==> src/rtl/imm_gen_pipe.sv <==
// RISC-V immediate generator with a single registered valid/ready output stage.
// Optional error counter output err_cnt is enabled by defining IMM_GEN_ERR_CNT_EN.
module imm_gen_pipe #(
   parameter int XLEN     = 32,
   parameter int TAG_W    = 4,
   parameter int AUTO_DEC = 0
) (
   input  logic             clk,
   input  logic             rst_n,
   input  logic             in_valid,
   output logic             in_ready,
   input  logic [31:0]      ins,
   input  logic [2:0]       sel,
   input  logic [TAG_W-1:0] in_tag,
   output logic             out_valid,
   input  logic             out_ready,
   output logic [XLEN-1:0]  imm,
   output logic [TAG_W-1:0] out_tag,
   output logic             out_err
`ifdef IMM_GEN_ERR_CNT_EN
   ,
   output logic [15:0]      err_cnt
`endif
);

   typedef enum logic [2:0] {
      FMT_I     = 3'd0,
      FMT_S     = 3'd1,
      FMT_B     = 3'd2,
      FMT_U     = 3'd3,
      FMT_J     = 3'd4,
      FMT_SHAMT = 3'd5,
      FMT_ZIMM  = 3'd6,
      FMT_RSV   = 3'd7
   } fmt_e;

   fmt_e            auto_fmt;
   fmt_e            fmt;
   logic [6:0]      opcode;
   logic [2:0]      funct3;
   logic [XLEN-1:0] imm_d, imm_q;
   logic            err_d, err_q;
   logic            valid_q;
   logic [TAG_W-1:0] tag_q;
   logic            in_fire;
   logic            out_fire;

   assign opcode = ins[6:0];
   assign funct3 = ins[14:12];

   always_comb begin
      auto_fmt = FMT_RSV;
      case (opcode)
         7'b0000011, 7'b1100111: auto_fmt = FMT_I;
         7'b0010011: auto_fmt = (funct3 == 3'b001 || funct3 == 3'b101) ? FMT_SHAMT : FMT_I;
         7'b0100011: auto_fmt = FMT_S;
         7'b1100011: auto_fmt = FMT_B;
         7'b0110111, 7'b0010111: auto_fmt = FMT_U;
         7'b1101111: auto_fmt = FMT_J;
         7'b1110011: auto_fmt = funct3[2] ? FMT_ZIMM : FMT_I;
         default:    auto_fmt = FMT_RSV;
      endcase
   end

   assign fmt = (AUTO_DEC != 0) ? auto_fmt : fmt_e'(sel);

   // Signed sources are size-cast so they sign-extend to XLEN; zero-extended fields stay unsigned.
   always_comb begin
      imm_d = '0;
      err_d = 1'b0;
      case (fmt)
         FMT_I:     imm_d = XLEN'($signed(ins[31:20]));
         FMT_S:     imm_d = XLEN'($signed({ins[31:25], ins[11:7]}));
         FMT_B:     imm_d = XLEN'($signed({ins[31], ins[7], ins[30:25], ins[11:8], 1'b0}));
         FMT_U:     imm_d = XLEN'($signed({ins[31:12], 12'h000}));
         FMT_J:     imm_d = XLEN'($signed({ins[31], ins[19:12], ins[20], ins[30:21], 1'b0}));
         FMT_SHAMT: imm_d = (XLEN == 64) ? XLEN'(ins[25:20]) : XLEN'(ins[24:20]);
         FMT_ZIMM:  imm_d = XLEN'(ins[19:15]);
         default:   err_d = 1'b1;
      endcase
   end

   // Handshake: a beat moves when valid && ready on the same rising edge. The output
   // register can take a new beat whenever it is empty or being drained this cycle;
   // the output side holds imm/out_tag/out_err/out_valid steady until out_ready.
   assign in_ready = !rst_n || !valid_q || out_ready;
   assign in_fire  = in_valid && in_ready;
   assign out_fire = valid_q && out_ready;

   always_ff @(posedge clk) begin
      if (!rst_n) begin
         valid_q <= 1'b0;
         imm_q   <= '0;
         tag_q   <= '0;
         err_q   <= 1'b0;
      end else if (in_fire) begin
         valid_q <= 1'b1;
         imm_q   <= imm_d;
         tag_q   <= in_tag;
         err_q   <= err_d;
      end else if (out_fire) begin
         valid_q <= 1'b0;
      end
   end

`ifdef IMM_GEN_ERR_CNT_EN
   logic [15:0] err_cnt_q;

   always_ff @(posedge clk) begin
      if (!rst_n) begin
         err_cnt_q <= '0;
      end else if (in_fire && err_d && (err_cnt_q != 16'hFFFF)) begin
         err_cnt_q <= err_cnt_q + 16'd1;
      end
   end

   assign err_cnt = err_cnt_q;
`endif

   assign out_valid = valid_q;
   assign imm       = imm_q;
   assign out_tag   = tag_q;
   assign out_err   = err_q;

endmodule

==> config.mk <==
export PLATFORM = ihp-sg13g2
export DESIGN_NAME = imm_gen_pipe
export DESIGN_NICKNAME = d
export VERILOG_FILES = /design/src/rtl/imm_gen_pipe.sv
export SDC_FILE = /design/constraint.sdc
export NUM_CORES = 1
export LEC_CHECK = 0
export ABC_CLOCK_PERIOD_IN_PS = 1000
export BUFFER_PORTS_ARGS = -buffer_cell sg13g2_buf_2
export CORE_AREA = 25 25 109 112
export DETAILED_ROUTE_END_ITERATION = 12
export DIE_AREA = 0 0 134 137
export PLACE_DENSITY_LB_ADDON = 0.3
export SYNTH_ARGS = -nofsm -noshare
export SYNTH_HDL_FRONTEND = slang
export SYNTH_SLANG_ARGS = --single-unit
==> constraint.sdc <==
create_clock -name clk -period 1 [get_ports clk]
set_input_delay 0.2 -clock clk [delete_from_list [all_inputs] [get_ports clk]]
set_output_delay 0.2 -clock clk [all_outputs]
set_load 0.02 [all_outputs]
==> ihp-sg13g2_excerpts/config.mk <==
# Excerpt of ihp-sg13g2/config.mk
# The design's config.mk overrides what is set with ?=.
export DONT_USE_CELLS += \
sg13g2_lgcp_1 \
sg13g2_sighold \
sg13g2_slgcp_1 \
sg13g2_dfrbp_2
export MIN_ROUTING_LAYER    ?= Metal2
export MAX_ROUTING_LAYER    ?= Metal5
==> ihp-sg13g2_excerpts/tech.lef <==
# Excerpt of ihp-sg13g2/lef/sg13g2_tech.lef
LAYER Metal2
  TYPE ROUTING ;
  DIRECTION VERTICAL ;
  PITCH 0.48 ;
  WIDTH 0.20 ;
END Metal2
LAYER Metal3
  TYPE ROUTING ;
  DIRECTION HORIZONTAL ;
  PITCH 0.42 ;
  WIDTH 0.20 ;
END Metal3
LAYER Metal4
  TYPE ROUTING ;
  DIRECTION VERTICAL ;
  PITCH 0.48 ;
  WIDTH 0.20 ;
END Metal4
LAYER Metal5
  TYPE ROUTING ;
  DIRECTION HORIZONTAL ;
  PITCH 0.42 ;
  WIDTH 0.20 ;
END Metal5
# Excerpt of ihp-sg13g2/lef/sg13g2_stdcell.lef
SITE CoreSite
  CLASS CORE ;
  SIZE 0.48 BY 3.78 ;
END CoreSite
==> ihp-sg13g2_excerpts/setRC.tcl <==
# Excerpt of ihp-sg13g2/setRC.tcl
# kohm/um and pF/um, for estimates until the routed wires are extracted.
set_layer_rc -layer Metal2 -resistance 2.53519E-03 -capacitance 1.69121E-04
set_layer_rc -layer Metal3 -resistance 1.54329E-03 -capacitance 1.82832E-04
set_layer_rc -layer Metal4 -resistance 6.31424E-04 -capacitance 1.66454E-04
set_layer_rc -layer Metal5 -resistance 6.84051E-04 -capacitance 8.57431E-05
set_wire_rc -signal -resistance 2.07259E-03 -capacitance 1.73072E-04
set_wire_rc -clock -resistance 2.48603E-03 -capacitance 1.44812E-04
==> ihp-sg13g2_excerpts/cells.lib <==
/* An excerpt, not the whole library; the values are those that the flow read. Cells: for some kinds
   of gate, the type with the most total area after synthesis of the first run. It also covers part
   of the worst setup path after synthesis of the first run. Delay tables are given for some arcs of
   that path. Everything else is left out. */
/* ihp-sg13g2/lib/sg13g2_stdcell_typ_1p20V_25C.lib */
library (sg13g2_stdcell_typ_1p20V_25C) {
  delay_model : table_lookup;
  capacitive_load_unit (1,pf);
  leakage_power_unit : "1pW";
  time_unit : "1ns";
  voltage_unit : "1V";
  nom_temperature : 25;
  nom_voltage : 1.2;
  operating_conditions (sg13g2_stdcell_typ_1p20V_25C) {
    process : 1;
    temperature : 25;
    voltage : 1.2;
  }
  lu_table_template (TIMING_DELAY_7x7ds1) {
    variable_1 : input_net_transition;
    variable_2 : total_output_net_capacitance;
  }
  cell (sg13g2_a21oi_1) {
    area : 9.072;
    cell_leakage_power : 114.477;
    pin (Y) {
      direction : "output";
      function : "!((A1*A2)+B1)";
      max_capacitance : 0.3;
    }
    pin (A1) {
      direction : "input";
      capacitance : 0.00301392;
      rise_capacitance : 0.00298592;
      fall_capacitance : 0.00304192;
    }
    pin (A2) {
      direction : "input";
      capacitance : 0.00304949;
      rise_capacitance : 0.00309582;
      fall_capacitance : 0.00300316;
    }
    pin (B1) {
      direction : "input";
      capacitance : 0.00287829;
      rise_capacitance : 0.0029488;
      fall_capacitance : 0.00280779;
    }
  }
  cell (sg13g2_and2_1) {
    area : 9.072;
    pin (X) {
      direction : "output";
      function : "(A*B)";
      max_capacitance : 0.3;
      timing () {
        related_pin : "B";
        timing_sense : positive_unate;
        timing_type : combinational;
        cell_fall (TIMING_DELAY_7x7ds1) {
          index_1 ("0.0186, 0.0966, 0.174, 0.3294, 0.6408, 1.263, 2.5074");
          index_2 ("0.001, 0.0234, 0.039, 0.0648, 0.108, 0.18, 0.3");
          values ( \
            "0.0614448, 0.117965, 0.153018, 0.210706, 0.306659, 0.466508, 0.732921", \
            "0.0973659, 0.155017, 0.190214, 0.247848, 0.344, 0.503835, 0.770086", \
            "0.120862, 0.179861, 0.215178, 0.272913, 0.36892, 0.528953, 0.795142", \
            "0.154212, 0.216689, 0.252002, 0.309939, 0.406068, 0.566132, 0.832455", \
            "0.199945, 0.269128, 0.304506, 0.362277, 0.458214, 0.618285, 0.88465", \
            "0.256306, 0.336777, 0.373573, 0.431159, 0.526749, 0.68673, 0.952606", \
            "0.325908, 0.424188, 0.463893, 0.524454, 0.62005, 0.77953, 1.04597" \
          );
        }
      }
    }
    pin (A) {
      direction : "input";
      capacitance : 0.00254256;
      rise_capacitance : 0.00254437;
      fall_capacitance : 0.00254074;
    }
    pin (B) {
      direction : "input";
      capacitance : 0.00253612;
      rise_capacitance : 0.0025895;
      fall_capacitance : 0.00248274;
    }
  }
  cell (sg13g2_dfrbpq_1) {
    area : 48.9888;
    cell_leakage_power : 510.516;
    pin (Q) {
      direction : "output";
      function : "IQ";
      max_capacitance : 0.3;
      timing () {
        related_pin : "CLK";
        timing_sense : non_unate;
        timing_type : rising_edge;
        cell_rise (TIMING_DELAY_7x7ds1) {
          index_1 ("0.0186, 0.0966, 0.174, 0.3294, 0.6408, 1.263, 2.5074");
          index_2 ("0.001, 0.0234, 0.039, 0.0648, 0.108, 0.18, 0.3");
          values ( \
            "0.156312, 0.221556, 0.264872, 0.336742, 0.456284, 0.655461, 0.98727", \
            "0.193883, 0.259702, 0.303134, 0.374646, 0.494267, 0.693571, 1.02603", \
            "0.219552, 0.28525, 0.328671, 0.400172, 0.519756, 0.718981, 1.05283", \
            "0.258003, 0.323679, 0.367198, 0.438686, 0.558207, 0.75734, 1.0894", \
            "0.313349, 0.378983, 0.422406, 0.494019, 0.613563, 0.812697, 1.14462", \
            "0.389671, 0.455303, 0.498808, 0.570266, 0.689911, 0.889149, 1.22102", \
            "0.492522, 0.55849, 0.601935, 0.673454, 0.793027, 0.992345, 1.32417" \
          );
        }
      }
    }
    pin (CLK) {
      direction : "input";
      capacitance : 0.00276968;
      rise_capacitance : 0.00296935;
      fall_capacitance : 0.00253673;
    }
    pin (D) {
      direction : "input";
      capacitance : 0.00141962;
      rise_capacitance : 0.00140953;
      fall_capacitance : 0.00142972;
    }
    pin (RESET_B) {
      direction : "input";
      capacitance : 0.00508666;
      rise_capacitance : 0.00509659;
      fall_capacitance : 0.00507838;
    }
    ff (IQ,IQN) {
      clear : "RESET_B'";
      clocked_on : "CLK";
      next_state : "D";
    }
  }
  cell (sg13g2_mux2_1) {
    area : 18.144;
    cell_leakage_power : 246.339;
    pin (X) {
      direction : "output";
      function : "(!S*A0)+(S*A1)";
      max_capacitance : 0.3;
    }
    pin (A0) {
      direction : "input";
      capacitance : 0.00278055;
      rise_capacitance : 0.00282301;
      fall_capacitance : 0.00273808;
    }
    pin (A1) {
      direction : "input";
      capacitance : 0.00288461;
      rise_capacitance : 0.0029269;
      fall_capacitance : 0.00284232;
    }
    pin (S) {
      direction : "input";
      capacitance : 0.00505031;
      rise_capacitance : 0.00509659;
      fall_capacitance : 0.00500403;
    }
  }
  cell (sg13g2_nand2_1) {
    area : 7.2576;
    cell_leakage_power : 81.2456;
    pin (Y) {
      direction : "output";
      function : "!(A*B)";
      max_capacitance : 0.3;
    }
    pin (A) {
      direction : "input";
      capacitance : 0.00288593;
      rise_capacitance : 0.00292764;
      fall_capacitance : 0.00284422;
    }
    pin (B) {
      direction : "input";
      capacitance : 0.00297812;
      rise_capacitance : 0.00309603;
      fall_capacitance : 0.0028602;
    }
  }
  cell (sg13g2_o21ai_1) {
    area : 9.072;
    cell_leakage_power : 126.64;
    pin (Y) {
      direction : "output";
      function : "!((A1+A2)*B1)";
      max_capacitance : 0.3;
      timing () {
        related_pin : "A2";
        timing_sense : negative_unate;
        timing_type : combinational;
        cell_rise (TIMING_DELAY_7x7ds1) {
          index_1 ("0.0186, 0.0966, 0.174, 0.3294, 0.6408, 1.263, 2.5074");
          index_2 ("0.001, 0.0234, 0.039, 0.0648, 0.108, 0.18, 0.3");
          values ( \
            "0.0584838, 0.216364, 0.323736, 0.501108, 0.797254, 1.29094, 2.11355", \
            "0.0878974, 0.251992, 0.359716, 0.537206, 0.834034, 1.32767, 2.1505", \
            "0.108542, 0.286795, 0.394957, 0.572486, 0.869307, 1.3633, 2.186", \
            "0.138326, 0.351492, 0.466028, 0.646014, 0.942668, 1.43697, 2.25916", \
            "0.182284, 0.454787, 0.590403, 0.787454, 1.09313, 1.58775, 2.4096", \
            "0.246029, 0.602823, 0.773941, 1.01491, 1.36082, 1.8818, 2.7062", \
            "0.341258, 0.812032, 1.03885, 1.34698, 1.78162, 2.39048, 3.28783" \
          );
        }
      }
    }
    pin (A1) {
      direction : "input";
      capacitance : 0.00337155;
      rise_capacitance : 0.00346418;
      fall_capacitance : 0.00327892;
    }
    pin (A2) {
      direction : "input";
      capacitance : 0.0033406;
      rise_capacitance : 0.00352754;
      fall_capacitance : 0.00315366;
    }
    pin (B1) {
      direction : "input";
      capacitance : 0.00320963;
      rise_capacitance : 0.00329962;
      fall_capacitance : 0.00311964;
    }
  }
}
# [Word-level counts from Yosys, hierarchy flattened]
# Cells that the tools add are included.
[totals] reg_bits=38 input_bits=43 out_inout_bits=39 word_cells=23
[classes] n_eq_ne=6 mux=4 n_reduce_logical=9
[ops] operator="$pmux W32 S7" count=1
[ops] operator="$eq A3 B3 Y1 const B" count=3
[ops] operator="$reduce_or A7 Y1" count=1
[ops] operator="$eq A3 B2 Y1 const B" count=2
[ops] operator="$eq A3 B1 Y1 const B" count=1
[ops] operator="$logic_not A3 Y1" count=1
[ops] operator="$mux W1" count=3
[ops] operator="$logic_and A1 B1 Y1" count=2
[ops] operator="$logic_not A1 Y1" count=2
[ops] operator="$logic_or A1 B1 Y1" count=2
[ops] operator="$reduce_bool A2 Y1" count=1

# [Longest topological paths before layout]
# Gate-level depths: netlist of the first run.
[logic_depth] depth_word=5 ltp_mapped=7 ltp_nobuf=4

# [Worst setup path after synthesis of the first run]
# Ideal clock, no wire load.
[synth_path] path_type="reg2reg" startpoint="reg valid_q, in the netlist out_valid" endpoint="reg imm_q[12], in the netlist imm[12]" setup_ps=128 arrival_time_ps=910 required_ps=872 slack_ps=-37 stages_incl_launch_ff=7 n_path_buf=2 path_cell_list="dfrbpq_1 > nand3b_1 > and2_1 > buf_4 > buf_8 > o21ai_1 > a21oi_1"
[synth_between] elab_chain_len=4
[synth_lines] element="from (decl)" line_no="43" rtl="logic valid_q;"
[synth_lines] element="from (signal assigned)" line_no="92" rtl="valid_q <= 1'b0;"
[synth_lines] element="from (signal assigned)" line_no="97" rtl="valid_q <= 1'b1;"
[synth_lines] element="from (signal assigned)" line_no="102" rtl="valid_q <= 1'b0;"
[synth_lines] element="$logic_not A1 Y1" line_no="86" rtl="assign in_ready = !rst_n || !valid_q || out_ready;"
[synth_lines] element="$logic_or A1 B1 Y1 (2 in a row)" line_no="86"
[synth_lines] element="via in_ready" line_no="11" rtl="output logic in_ready,"
[synth_lines] element="$logic_and A1 B1 Y1" line_no="87" rtl="assign in_fire = in_valid && in_ready;"
[synth_lines] element="to (signal assigned)" line_no="98" rtl="imm_q <= imm_d;"
[synth_lines] element="to (decl)" line_no="41" rtl="logic [XLEN-1:0] imm_d, imm_q;"
# The timed path passes the listed nets, and every way through them passes these cells.
# A chain may end at the register's enable or synchronous reset.

# [Final worst setup path of the first run]
[layout_path] startpoint="reg valid_q, in the netlist out_valid" endpoint="reg imm_q[1], in the netlist imm[1]"
[layout_between] elab_chain_len=4
[layout_lines] element="$logic_not A1 Y1" line_no="86"
[layout_lines] element="$logic_or A1 B1 Y1 (2 in a row)" line_no="86"
[layout_lines] element="$logic_and A1 B1 Y1" line_no="87"
# No other way between the ends.

# [Use of the excerpt's cells after synthesis of the first run]
[synth_cell_usage] cell="dfrbpq_1" count=38 area_um2=1861.6
[synth_cell_usage] cell="a21oi_1" count=42 area_um2=381.0
[synth_cell_usage] cell="o21ai_1" count=25 area_um2=226.8
[synth_cell_usage] cell="mux2_1" count=11 area_um2=199.6
[synth_cell_usage] cell="nand2_1" count=20 area_um2=145.2
[synth_cell_usage] cell="and2_1" count=5 area_um2=45.4
[synth_cell_usage] cell="other types (18)" count=57 area_um2=565.7
[synth_cell_usage] cell="total" count=198 area_um2=3425.2

# [Slew, load and delay along the worst setup path after synthesis of the first run]
# Ideal clock, no wire load.
[synth_launch] path_type="reg2reg" launch_clock_arrival_ns=0.0000
[synth_arcs] cell="dfrbpq_1" pins="CLK to Q" edges="rise to rise" in_slew_ns=0.0000 output_load_pF=0.0292 cell_delay_ns=0.2285
[synth_arcs] cell="nand3b_1" pins="C to Y" edges="rise to fall" in_slew_ns=0.1263 output_load_pF=0.0253 cell_delay_ns=0.2487
[synth_arcs] cell="and2_1" pins="B to X" edges="fall to fall" in_slew_ns=0.2328 output_load_pF=0.0036 cell_delay_ns=0.1403
[synth_arcs] cell="buf_4" pins="A to X" edges="fall to fall" in_slew_ns=0.0294 output_load_pF=0.0370 cell_delay_ns=0.0926
[synth_arcs] cell="buf_8" pins="A to X" edges="fall to fall" in_slew_ns=0.0428 output_load_pF=0.0315 cell_delay_ns=0.0854
[synth_arcs] cell="o21ai_1" pins="A2 to Y" edges="fall to rise" in_slew_ns=0.0281 output_load_pF=0.0030 cell_delay_ns=0.0759
[synth_arcs] cell="a21oi_1" pins="B1 to Y" edges="rise to fall" in_slew_ns=0.0705 output_load_pF=0.0014 cell_delay_ns=0.0381
[synth_path_end] arrival_time_ns=0.9095 required_ns=0.8722 slack_ns=-0.0374

==> results of run 1 <==
layer usage:
| layer | track usage (%) | vias to the layer above |
|---|---|---|
| Metal2 | 15.7 | 756 |
| Metal1 | - | 971 |
| Metal4 | 0 | 0 |
| Metal3 | 9.74 | 16 |
| Metal5 | 0 | - |
worst paths after layout:
| check | from | endpoint | slack, ps |
|---|---|---|---|
| setup / recovery | out_valid$_SDFFE_PN0P_ | imm[1]$_SDFFE_PN0P_ | 90 |
| setup reg to reg | out_valid$_SDFFE_PN0P_ | imm[1]$_SDFFE_PN0P_ | 90 |
| hold reg to reg | out_err$_SDFFE_PN0P_ | out_err$_SDFFE_PN0P_ | 300 |
| hold / removal | in_tag[0] | out_tag[0]$_SDFFE_PN0P_ | 140 |
where the power goes:
part           internal (mW)  switching (mW)
Clock                  0.392           0.367
Combinational          0.187           0.255
Sequential              2.17          0.0321
final cells by class:
cell class	instances	area, sq um	area share (%)
Clock inverter	2	10.9	0.235
Timing Repair Buffer	104	922	19.9
Sequential cell	38	1860	40.1
Tie cell	38	276	5.94
Clock buffer	14	167	3.60
Multi-Input combinational cell	141	1380	29.6
Inverter	5	27.2	0.586
layout by cell type (no fill, tap or decap), drive strengths merged:
cell type  netlist  routed
buf             13     118
a21oi           42      42
tiehi            1      38
dfrbpq          38      38
o21ai           25      25
nand2           20      20
mux2            11      11
a22oi           11      11
nor2            10      10
inv              5       7
and2             5       5
nand3            4       4
nor2b            4       4
nand3b           2       2
nand2b           2       2
a21o             2       2
or2              1       1
a221oi           1       1
nand4            1       1
worst max-delay path, delay by kind of cell (launching register included):
kind                   cells  cell delay, ps
AND/OR/NAND/NOR            2             300
buffers and inverters      1             130
AO/OA/AOI/OAI              2             160
flip-flops                 1             200
registers in the layout (all words and copies together) (netlist names):
name,cells
out_err,1
out_tag,4
imm,32
out_valid,1
metrics by stage:
| stage | setup WS [ps] | area [sq um] | std cells | utilization [%] |
|---|---|---|---|---|
| 2_1_floorplan | -15.0 | 3750 | 235 | - |
| 3_3_place_gp | 26.3 | 4460 | 326 | 64.2 |
| 3_5_place_dp | -8.44 | 4460 | 326 | 64.2 |
| 4_1_cts | 81.1 | 4640 | 342 | 66.8 |
| 5_1_grt | 11.1 | 4640 | 342 | 66.8 |
| 6_report | 92.2 | 4640 | 342 | 66.8 |
cell usage after synthesis (all sizes together):
| library cell | count | area, sq um |
|---|---|---|
| a21o | 2 | 25.4 |
| a21oi | 42 | 381 |
| a221oi | 1 | 14.5 |
| a22oi | 11 | 119 |
| and2 | 5 | 45.4 |
| buf | 13 | 156 |
| dfrbpq | 38 | 1860 |
| inv | 5 | 27.2 |
| mux2 | 11 | 200 |
| nand2 | 20 | 145 |
| nand2b | 2 | 18.1 |
| nand3 | 4 | 36.3 |
| nand3b | 2 | 25.4 |
| nand4 | 1 | 10.9 |
| nor2 | 10 | 76.2 |
| nor2b | 4 | 39.9 |
| o21ai | 25 | 227 |
| or2 | 1 | 9.07 |
| tiehi | 1 | 7.26 |
cell families after synthesis:
family / after synthesis
compound gates: 81
buf+inv: 18
flops: 38
mux: 11
other cells: 1
simple gates: 49
==> results_dict.tcl, run 1 <==
set metrics [dict create \
    status "completed" \
    grt_pass1_vias 1923 \
    holdPathStages 3 \
    clkLatencyLatePin_ps 230 \
    max_freq_mhz 1100 \
    synth_compound_area_share_pct 22.4 \
    ys_seq_elements 38 \
    arrival_ps 1020 \
    top_layer_used "Metal4" \
    areaGrowthSynthToFinish_pct 35.5 \
    tap_cells 0 \
    endpoint_kind "register" \
    syn_avg_cell_area_sq_um 17.3 \
    die_w_um 134 \
    grt_first_pass_wirelength_mm 12.6 \
    cts_setup_buffers 0 \
    die_area_sq_um 18400 \
    ios 82 \
    vdd_ir_drop_max_v 0.00561 \
    vias 1743 \
    h-tree-depth 3 \
    finalNetCount 380 \
    dpl.hpwl_mm 6.84 \
    cts_buffer_depth 2 \
    synth_cell_types 24 \
    leakagePower_nw 163 \
    gp_congestion 0.530 \
    route.metal3.wl_mm 3.52 \
    hold_path_class "in -> reg" \
    synth_area_sq_um 3430 \
    drv_cap 0 \
    hold_viol_final 0 \
    drc 0 \
    synth_xor_area_share_pct 0 \
    slew_headroom_pct 92.4 \
    synth_mux_area_share_pct 5.83 \
    cts_num_sinks 38 \
    whs_ps 140 \
    cts_tree "done" \
    cp_data_required_time_ps 1110 \
    grt_usage_pct 6.22 \
    ys_warn_count 1 \
    drtIter0Drc 120 \
    critical_path.max_stage_delay_ps 200 \
    syn_inst 198 \
    power_mw 3.40 \
    synth-simple-area-share_pct 11.9 \
    metal4WireLength_um 81 \
    initial_core_util_pct 49.3 \
    synth_comb_area_leader "compound AO/OA/AOI/OAI gates" \
    layout-drive-gt1-share_pct 27.5 \
    rsz0062_at_grt "false" \
    worst_slew_pin_slew_ps 190 \
    cts_inserted_buffers 9 \
    fp-row-count 22 \
    worstPathMaxFanout 8 \
    antenna_cells 0 \
    p_per_area_nw_per_um2 733 \
    cts.clk_slew.worst_paths_ps 50 \
    numPortBuffers 74 \
    min_period_ps 908 \
    drv_fanout 0 \
    wl_metal2_mm 4.58 \
    grt_start_max_net_pins 9 \
    ant_nets 0 \
    slowest_stage "dfrbpq_2" \
    path_class "reg -> reg" \
    fp.coreArea_sq_um 6950 \
    wl_per_cell_um 23.9 \
    finalMaxSlewViolations 0 \
    setup_violations 0 \
    finClkSkew_ps 5.08 \
    overflow 0 \
    crit_chain "nand3b_1 > and2_2 > buf_2 > o21ai_1 > a21oi_1" \
    finalCritPeriodShare_pct 90.8 \
    first_pass_iters 4 \
    reg2reg_depth 5 \
    yosysSeqAreaShare_pct 54.3 \
    cp-start-kind "register" \
    fill_cells 374 \
    antenna_found_initial 0 \
    cts_resized 0 \
    drt-total-wl_mm 8.17 \
    cts-root-buf "buf_4" \
    hold_buffers 0 \
    viasPerCell 5.10 \
    fp.dieH_um 137 \
    final.setup.tns_ps 0 \
]
(Power assumes the default switching activity.)
==> run 2, diff against run 1 <==
--- a/config.mk
+++ b/config.mk
@@ -5,11 +5,12 @@
 export SDC_FILE = /design/constraint.sdc
 export NUM_CORES = 1
 export LEC_CHECK = 0
-export ABC_CLOCK_PERIOD_IN_PS = 1000
+export ABC_AREA = 1
+export ABC_CLOCK_PERIOD_IN_PS = 1050
 export BUFFER_PORTS_ARGS = -buffer_cell sg13g2_buf_2
-export CORE_AREA = 25 25 109 112
+export CORE_AREA = 25 25 107 110
 export DETAILED_ROUTE_END_ITERATION = 12
-export DIE_AREA = 0 0 134 137
+export DIE_AREA = 0 0 132 135
 export PLACE_DENSITY_LB_ADDON = 0.3
 export SYNTH_ARGS = -nofsm -noshare
 export SYNTH_HDL_FRONTEND = slang
==> constraint.sdc (replaced) <==
create_clock -name clk -period 1.05 [get_ports clk]
set_input_delay 0.21 -clock clk [delete_from_list [all_inputs] [get_ports clk]]
set_output_delay 0.21 -clock clk [all_outputs]
set_load 0.02 [all_outputs]
==> run 2 against run 1 <==
  * Global-route usage increased by 0.23 points
  * Clock power decreased by 16%
  * Sequential power decreased by 5%
  * Design area increased by 1.3%
  * Via count increased by 5.6%
  * First-iteration DRC count decreased by 28%
  * Power decreased by 7.5%
  * Synthesized cell count increased by 17%
  * Die area decreased by 2.9%
  * Critical endpoint is now in_ready
==> results_dict.tcl, run 2 <==
set metrics [dict create \
    synth_comb_area_leader "simple AND/OR/NAND/NOR gates" \
    syn_inst 231 \
    fp-row-count 22 \
    critical_path.max_stage_delay_ps 180 \
    finClkSkew_ps 2.91 \
    drt-total-wl_mm 8.22 \
    final_cell_area_sq_um 4700 \
    cts_resized 0 \
    fin_util_pct 69.7 \
    hold_path_class "in -> reg" \
    grt_pass1_vias 1928 \
    dpl.hpwl_mm 6.85 \
    synth_area_sq_um 3480 \
    drv_fanout 0 \
    cts_inserted_buffers 9 \
    dp_slack_ps -18.2 \
    ys_seq_elements 38 \
    tap_cells 0 \
    finalNetCount 409 \
    grt_usage_pct 6.45 \
    synth_xor_area_share_pct 0 \
    finalCritPeriodShare_pct 90.3 \
    grtUsagemetal3_pct 9.44 \
    cts_setup_buffers 0 \
    cp-startpoint "out_valid$_SDFFE_PN0P_" \
    crit_chain "nand3_1 > buf_1 > buf_2" \
    wl_per_cell_um 22.5 \
    finalMaxSlewViolations 0 \
    ant_nets 0 \
    slowest_stage "dfrbpq_1" \
    synth.most_common_cell "nand2_1" \
    synth_cell_types 19 \
    numPortBuffers 74 \
    gp_congestion 0.521 \
    cts-root-buf "buf_4" \
    cts.clk_slew.worst_paths_ps 40 \
    areaGrowthSynthToFinish_pct 34.9 \
    cp_data_required_time_ps 840 \
    fp.dieH_um 135 \
    worst_slew_pin_slew_ps 187 \
    largest_reg_flops 32 \
    layout-drive-gt1-share_pct 27.6 \
    synthFlopType "dfrbpq_1" \
    hold_viol_final 0 \
    cts_buffer_depth 2 \
    first_pass_iters 4 \
    die_area_sq_um 17800 \
    max_freq_mhz 1050 \
    fp.coreArea_sq_um 6750 \
    grt_first_pass_wirelength_mm 12.5 \
    rsz0062_at_grt "false" \
    fin_ws_ps 102 \
    placed_area_sq_um 4560 \
    ys_warn_count 1 \
    metal2_usage_pct 17.4 \
    synth_compound_area_share_pct 17.9 \
    status "completed" \
    cts_tree "done" \
    drtIter0Drc 87 \
    metal4_usage_pct 0 \
    vdd_ir_drop_max_v 0.00639 \
    min_period_ps 948 \
    r2r-start "out_valid$_SDFFE_PN0P_" \
    layout_commonest_cell "buf_2" \
    synth-simple-area-share_pct 22.3 \
    cts_num_sinks 38 \
    p_per_area_nw_per_um2 669 \
    ios 82 \
    hold_buffers 0 \
    holdCritStartpoint "ins[14]" \
    die_w_um 132 \
    overflow 0 \
    clkLatencyLatePin_ps 220 \
    netlist.top_cell.by_area "dfrbpq_1" \
    leakagePower_nw 148 \
    synthTopCellsByCount "nand2_1, dfrbpq_1, a21oi_1, nor2_1, o21ai_1" \
    antenna_found_initial 0 \
    vias 1841 \
    antenna_cells 0 \
    synth.top_cell.area_share_pct 53.4 \
    yosysSeqAreaShare_pct 53.4 \
    syn_avg_cell_area_sq_um 15.1 \
    setup_violations 0 \
    viasPerCell 5.03 \
    cp-start-kind "register" \
    grt.busiest_layer "Metal2" \
    arrival_ps 740 \
    initial_core_util_pct 51.6 \
    drc 0 \
    final_cell_mix "buf_2, nand2_1, dfrbpq_1, tiehi, a21oi_1" \
    grt_start_max_net_pins 9 \
    synth_mux_area_share_pct 0 \
    path_class "reg -> out" \
    h-tree-depth 3 \
    power_mw 3.15 \
    worstPathMaxFanout 2 \
    endpoint_kind "output port" \
    slew_headroom_pct 92.5 \
    synth.area.top_cells "dfrbpq_1, a21oi_1, nand2_1" \
    drv_cap 0 \
]
==> run 2: cell types whose count changed in the layout (fill, tap and decap cells not counted), sizes merged, moves of 3 or more <==
| cell | change |
|---|---|
| a22oi | -5 |
| nor3 | +8 |
| a21oi | -3 |
| nor2b | +12 |
| nand2 | +27 |
| o21ai | -5 |
| mux2 | -11 |
| inv | +11 |
| buf | -10 |
| nor2 | +12 |
| and2 | -5 |
==> run 2: path summary, 6_finish.rpt <==
path,slack [ps],endpoint,cells past startpoint
max,100,in_ready,3
min,160,imm[14]$_SDFFE_PN0P_,3
max reg2reg,110,imm[28]$_SDFFE_PN0P_,7
min reg2reg,290,out_tag[1]$_SDFFE_PN0P_,2
==> run 2: area by class of cell <==
type	instances	area, sq um
clock inverters	2	10.9
inverters	16	90.7
fillers	369	2050
multi-input cells	164	1400
tie cells	38	276
clock buffers	9	131
repair buffers	99	927
flip-flops and latches	38	1860
==> run 2: metal layers <==
metal	vias up	wire, um	share of wire [%]
Metal1	1023	-	-
Metal5	-	0	0
Metal4	0	128	1.6
Metal2	788	4630	56
Metal3	30	3460	42
==> run 2: cell families after synthesis <==
| logic type | Yosys count |
|---|---|
| other | 1 |
| AO/OA/AOI/OAI | 66 |
| AND/OR/NAND/NOR | 98 |
| buffers and inverters | 28 |
| flip-flops | 38 |
==> run 2: critical path, delay by kind of cell (launching register included) <==
| kind | cells | cell delay, ps |
|---|---|---|
| buffers and inverters | 2 | 210 |
| flip-flops | 1 | 180 |
| AND/OR/NAND/NOR | 1 | 130 |
==> run 2: per-stage QoR <==
stage               hold WS [ps]  std cells  TNS (ps)
global placement             276        355         0
floorplan                    313        268         0
detailed placement           281        355     -22.2
CTS                          153        366         0
global route                 138        366         0
finish                       164        366         0
==> run 2: power by group <==
| part | switching [mW] | total [mW] | internal, mW |
|---|---|---|---|
| clock network | 0.315 | 0.634 | 0.319 |
| logic | 0.250 | 0.422 | 0.171 |
| registers | 0.0270 | 2.09 | 2.06 |
==> run 3, diff against run 2 <==
--- a/config.mk
+++ b/config.mk
@@ -7,7 +7,7 @@
 export LEC_CHECK = 0
 export ABC_AREA = 1
 export ABC_CLOCK_PERIOD_IN_PS = 1050
-export BUFFER_PORTS_ARGS = -buffer_cell sg13g2_buf_2
+export BUFFER_PORTS_ARGS = -buffer_cell sg13g2_buf_1
 export CORE_AREA = 25 25 107 110
 export DETAILED_ROUTE_END_ITERATION = 12
 export DIE_AREA = 0 0 132 135
==> run 3 against run 2 <==
  * Register-to-register slack improved by 30 ps
  * Global-route usage is 0.15 points lower
  * Critical path type unchanged
  * Non-clock buffer count grew 4
  * Sequential share of layout area grew 1.0 points
  * Worst setup slack gained 6.0 ps
  * Core utilization decreased by 1.7 points
  * Largest cell class unchanged
  * Die area unchanged
  * Clock skew about the same
  * Count of clock-buffer cells in the layout unchanged
  * Combinational power down 8.5%
  * Cell count increased by 1.1%
  * Sequential power barely moved
==> results_dict.tcl, run 3 (synthesized netlist as in run 2, its figures left out) <==
set metrics [dict create \
    drv_fanout 0 \
    cts_setup_buffers 0 \
    vias 1857 \
    cp_data_required_time_ps 840 \
    cts-root-buf "buf_4" \
    metal4WireLength_um 126 \
    worst_slew_pin_slew_ps 226 \
    largest_reg_flops 32 \
    h-tree-depth 3 \
    fill_cells 366 \
    leakagePower_nw 153 \
    fp-row-count 22 \
    drc 0 \
    finalCritPeriodShare_pct 89.7 \
    p_sw_mw 0.592 \
    drv_cap 0 \
    numPortBuffers 74 \
    layout-drive-gt1-share_pct 6.49 \
    layout_commonest_cell "buf_1" \
    tap_cells 0 \
    ant_nets 0 \
    die_area_sq_um 17800 \
    grt_first_pass_wirelength_mm 12.1 \
    cts_buffer_depth 2 \
    dpl.hpwl_mm 6.66 \
    wl_metal2_mm 4.47 \
    overflow 0 \
    max_freq_mhz 1060 \
    ios 82 \
    path_class "reg -> out" \
    rsz0062_at_grt "false" \
    cp-start-kind "register" \
    fp.coreArea_sq_um 6750 \
    dp_slack_ps -3.84 \
    grt_pass1_vias 1964 \
    hold_path_class "in -> reg" \
    min_period_ps 942 \
    fp.dieH_um 135 \
    fin_ws_ps 108 \
    vdd_ir_drop_max_v 0.00591 \
    cts_resized 0 \
    drtIter0Drc 102 \
    clkLatencyLatePin_ps 220 \
    cts.clk_slew.worst_paths_ps 40 \
    hold_viol_final 0 \
    route.metal3.wl_mm 3.38 \
    power_frac_seq_pct 67.1 \
    die_w_um 132 \
    wl_per_cell_um 21.6 \
    gp_congestion 0.523 \
    clkPwrFrac_pct 20.5 \
    arrival_ps 730 \
    areaGrowthSynthToFinish_pct 31.6 \
    antenna_found_initial 0 \
    p_per_area_nw_per_um2 679 \
    antenna_cells 0 \
    cts_num_sinks 38 \
    endpoint_kind "output port" \
    initial_core_util_pct 51.6 \
    worstPathMaxFanout 2 \
    status "completed" \
    internal_power_mw 2.52 \
    final_cell_mix "buf_1, nand2_1, dfrbpq_1, tiehi, a21oi_1" \
    grt_usage_pct 6.30 \
    grt_start_max_net_pins 9 \
    viasPerCell 5.02 \
    finClkSkew_ps 2.46 \
    slew_headroom_pct 91.0 \
    combPwrFrac_pct 12.4 \
    setup_violations 0 \
    swShare_pct 19.0 \
    finalNetCount 413 \
    cts_tree "done" \
    drt-total-wl_mm 7.98 \
    cts_inserted_buffers 9 \
    first_pass_iters 4 \
    hold_buffers 0 \
    finalMaxSlewViolations 0 \
    final.setup.tns_ps 0 \
]
==> run 3: power by group through the flow <==
stage               Sequential (mW)  Clock [mW]  Combinational (mW)
floorplan                      2.16           0               0.175
global placement               2.11           0               0.380
detailed placement             2.11           0               0.385
CTS                            2.09       0.666               0.388
global route                   2.09       0.717               0.434
finish                         2.09       0.639               0.386
==> run 3: through the flow <==
stage	utilization [%]	power, mW	hold WS (ps)	cell area (sq um)	instances
2_1_floorplan	-	2.33	313	3750	268
3_3_place_gp	65.8	2.49	274	4440	359
3_5_place_dp	65.8	2.50	278	4440	359
4_1_cts	67.9	3.14	147	4580	370
5_1_grt	67.9	3.24	148	4580	370
6_report	67.9	3.11	159	4580	370
==> run 3: layer usage <==
| layer | vias up | share of wire, % | global-route usage, % |
|---|---|---|---|
| Metal1 | 1033 | - | - |
| Metal2 | 798 | 56 | 16.7 |
| Metal3 | 26 | 42 | 9.42 |
| Metal4 | 0 | 1.6 | 0 |
| Metal5 | - | 0 | 0 |
==> run 3: layout make-up <==
| class | instances | area (sq um) | share of cell area [%] |
|---|---|---|---|
| Tie cell | 38 | 276 | 6.02 |
| Multi-Input combinational cell | 164 | 1400 | 30.6 |
| Inverter | 16 | 88.9 | 1.94 |
| Sequential cell | 38 | 1860 | 40.6 |
| Clock inverter | 2 | 10.9 | 0.238 |
| Clock buffer | 9 | 131 | 2.85 |
| Timing Repair Buffer | 103 | 813 | 17.7 |
==> run 3: worst paths after layout <==
| check | startpoint | endpoint | slack, ps | cells past startpoint |
|---|---|---|---|---|
| worst max-delay path | out_valid$_SDFFE_PN0P_ | in_ready | 110 | 3 |
| worst min-delay path | ins[13] | imm[13]$_SDFFE_PN0P_ | 160 | 3 |
| worst max register to register | out_valid$_SDFFE_PN0P_ | imm[18]$_SDFFE_PN0P_ | 140 | 7 |
| worst min register to register | out_tag[1]$_SDFFE_PN0P_ | out_tag[1]$_SDFFE_PN0P_ | 290 | 2 |
==> run 3: critical path, stage by stage (launching register included) <==
cell,delay [ps]
dfrbpq_1,180
nand3_1,110
buf_1,110
buf_1,110
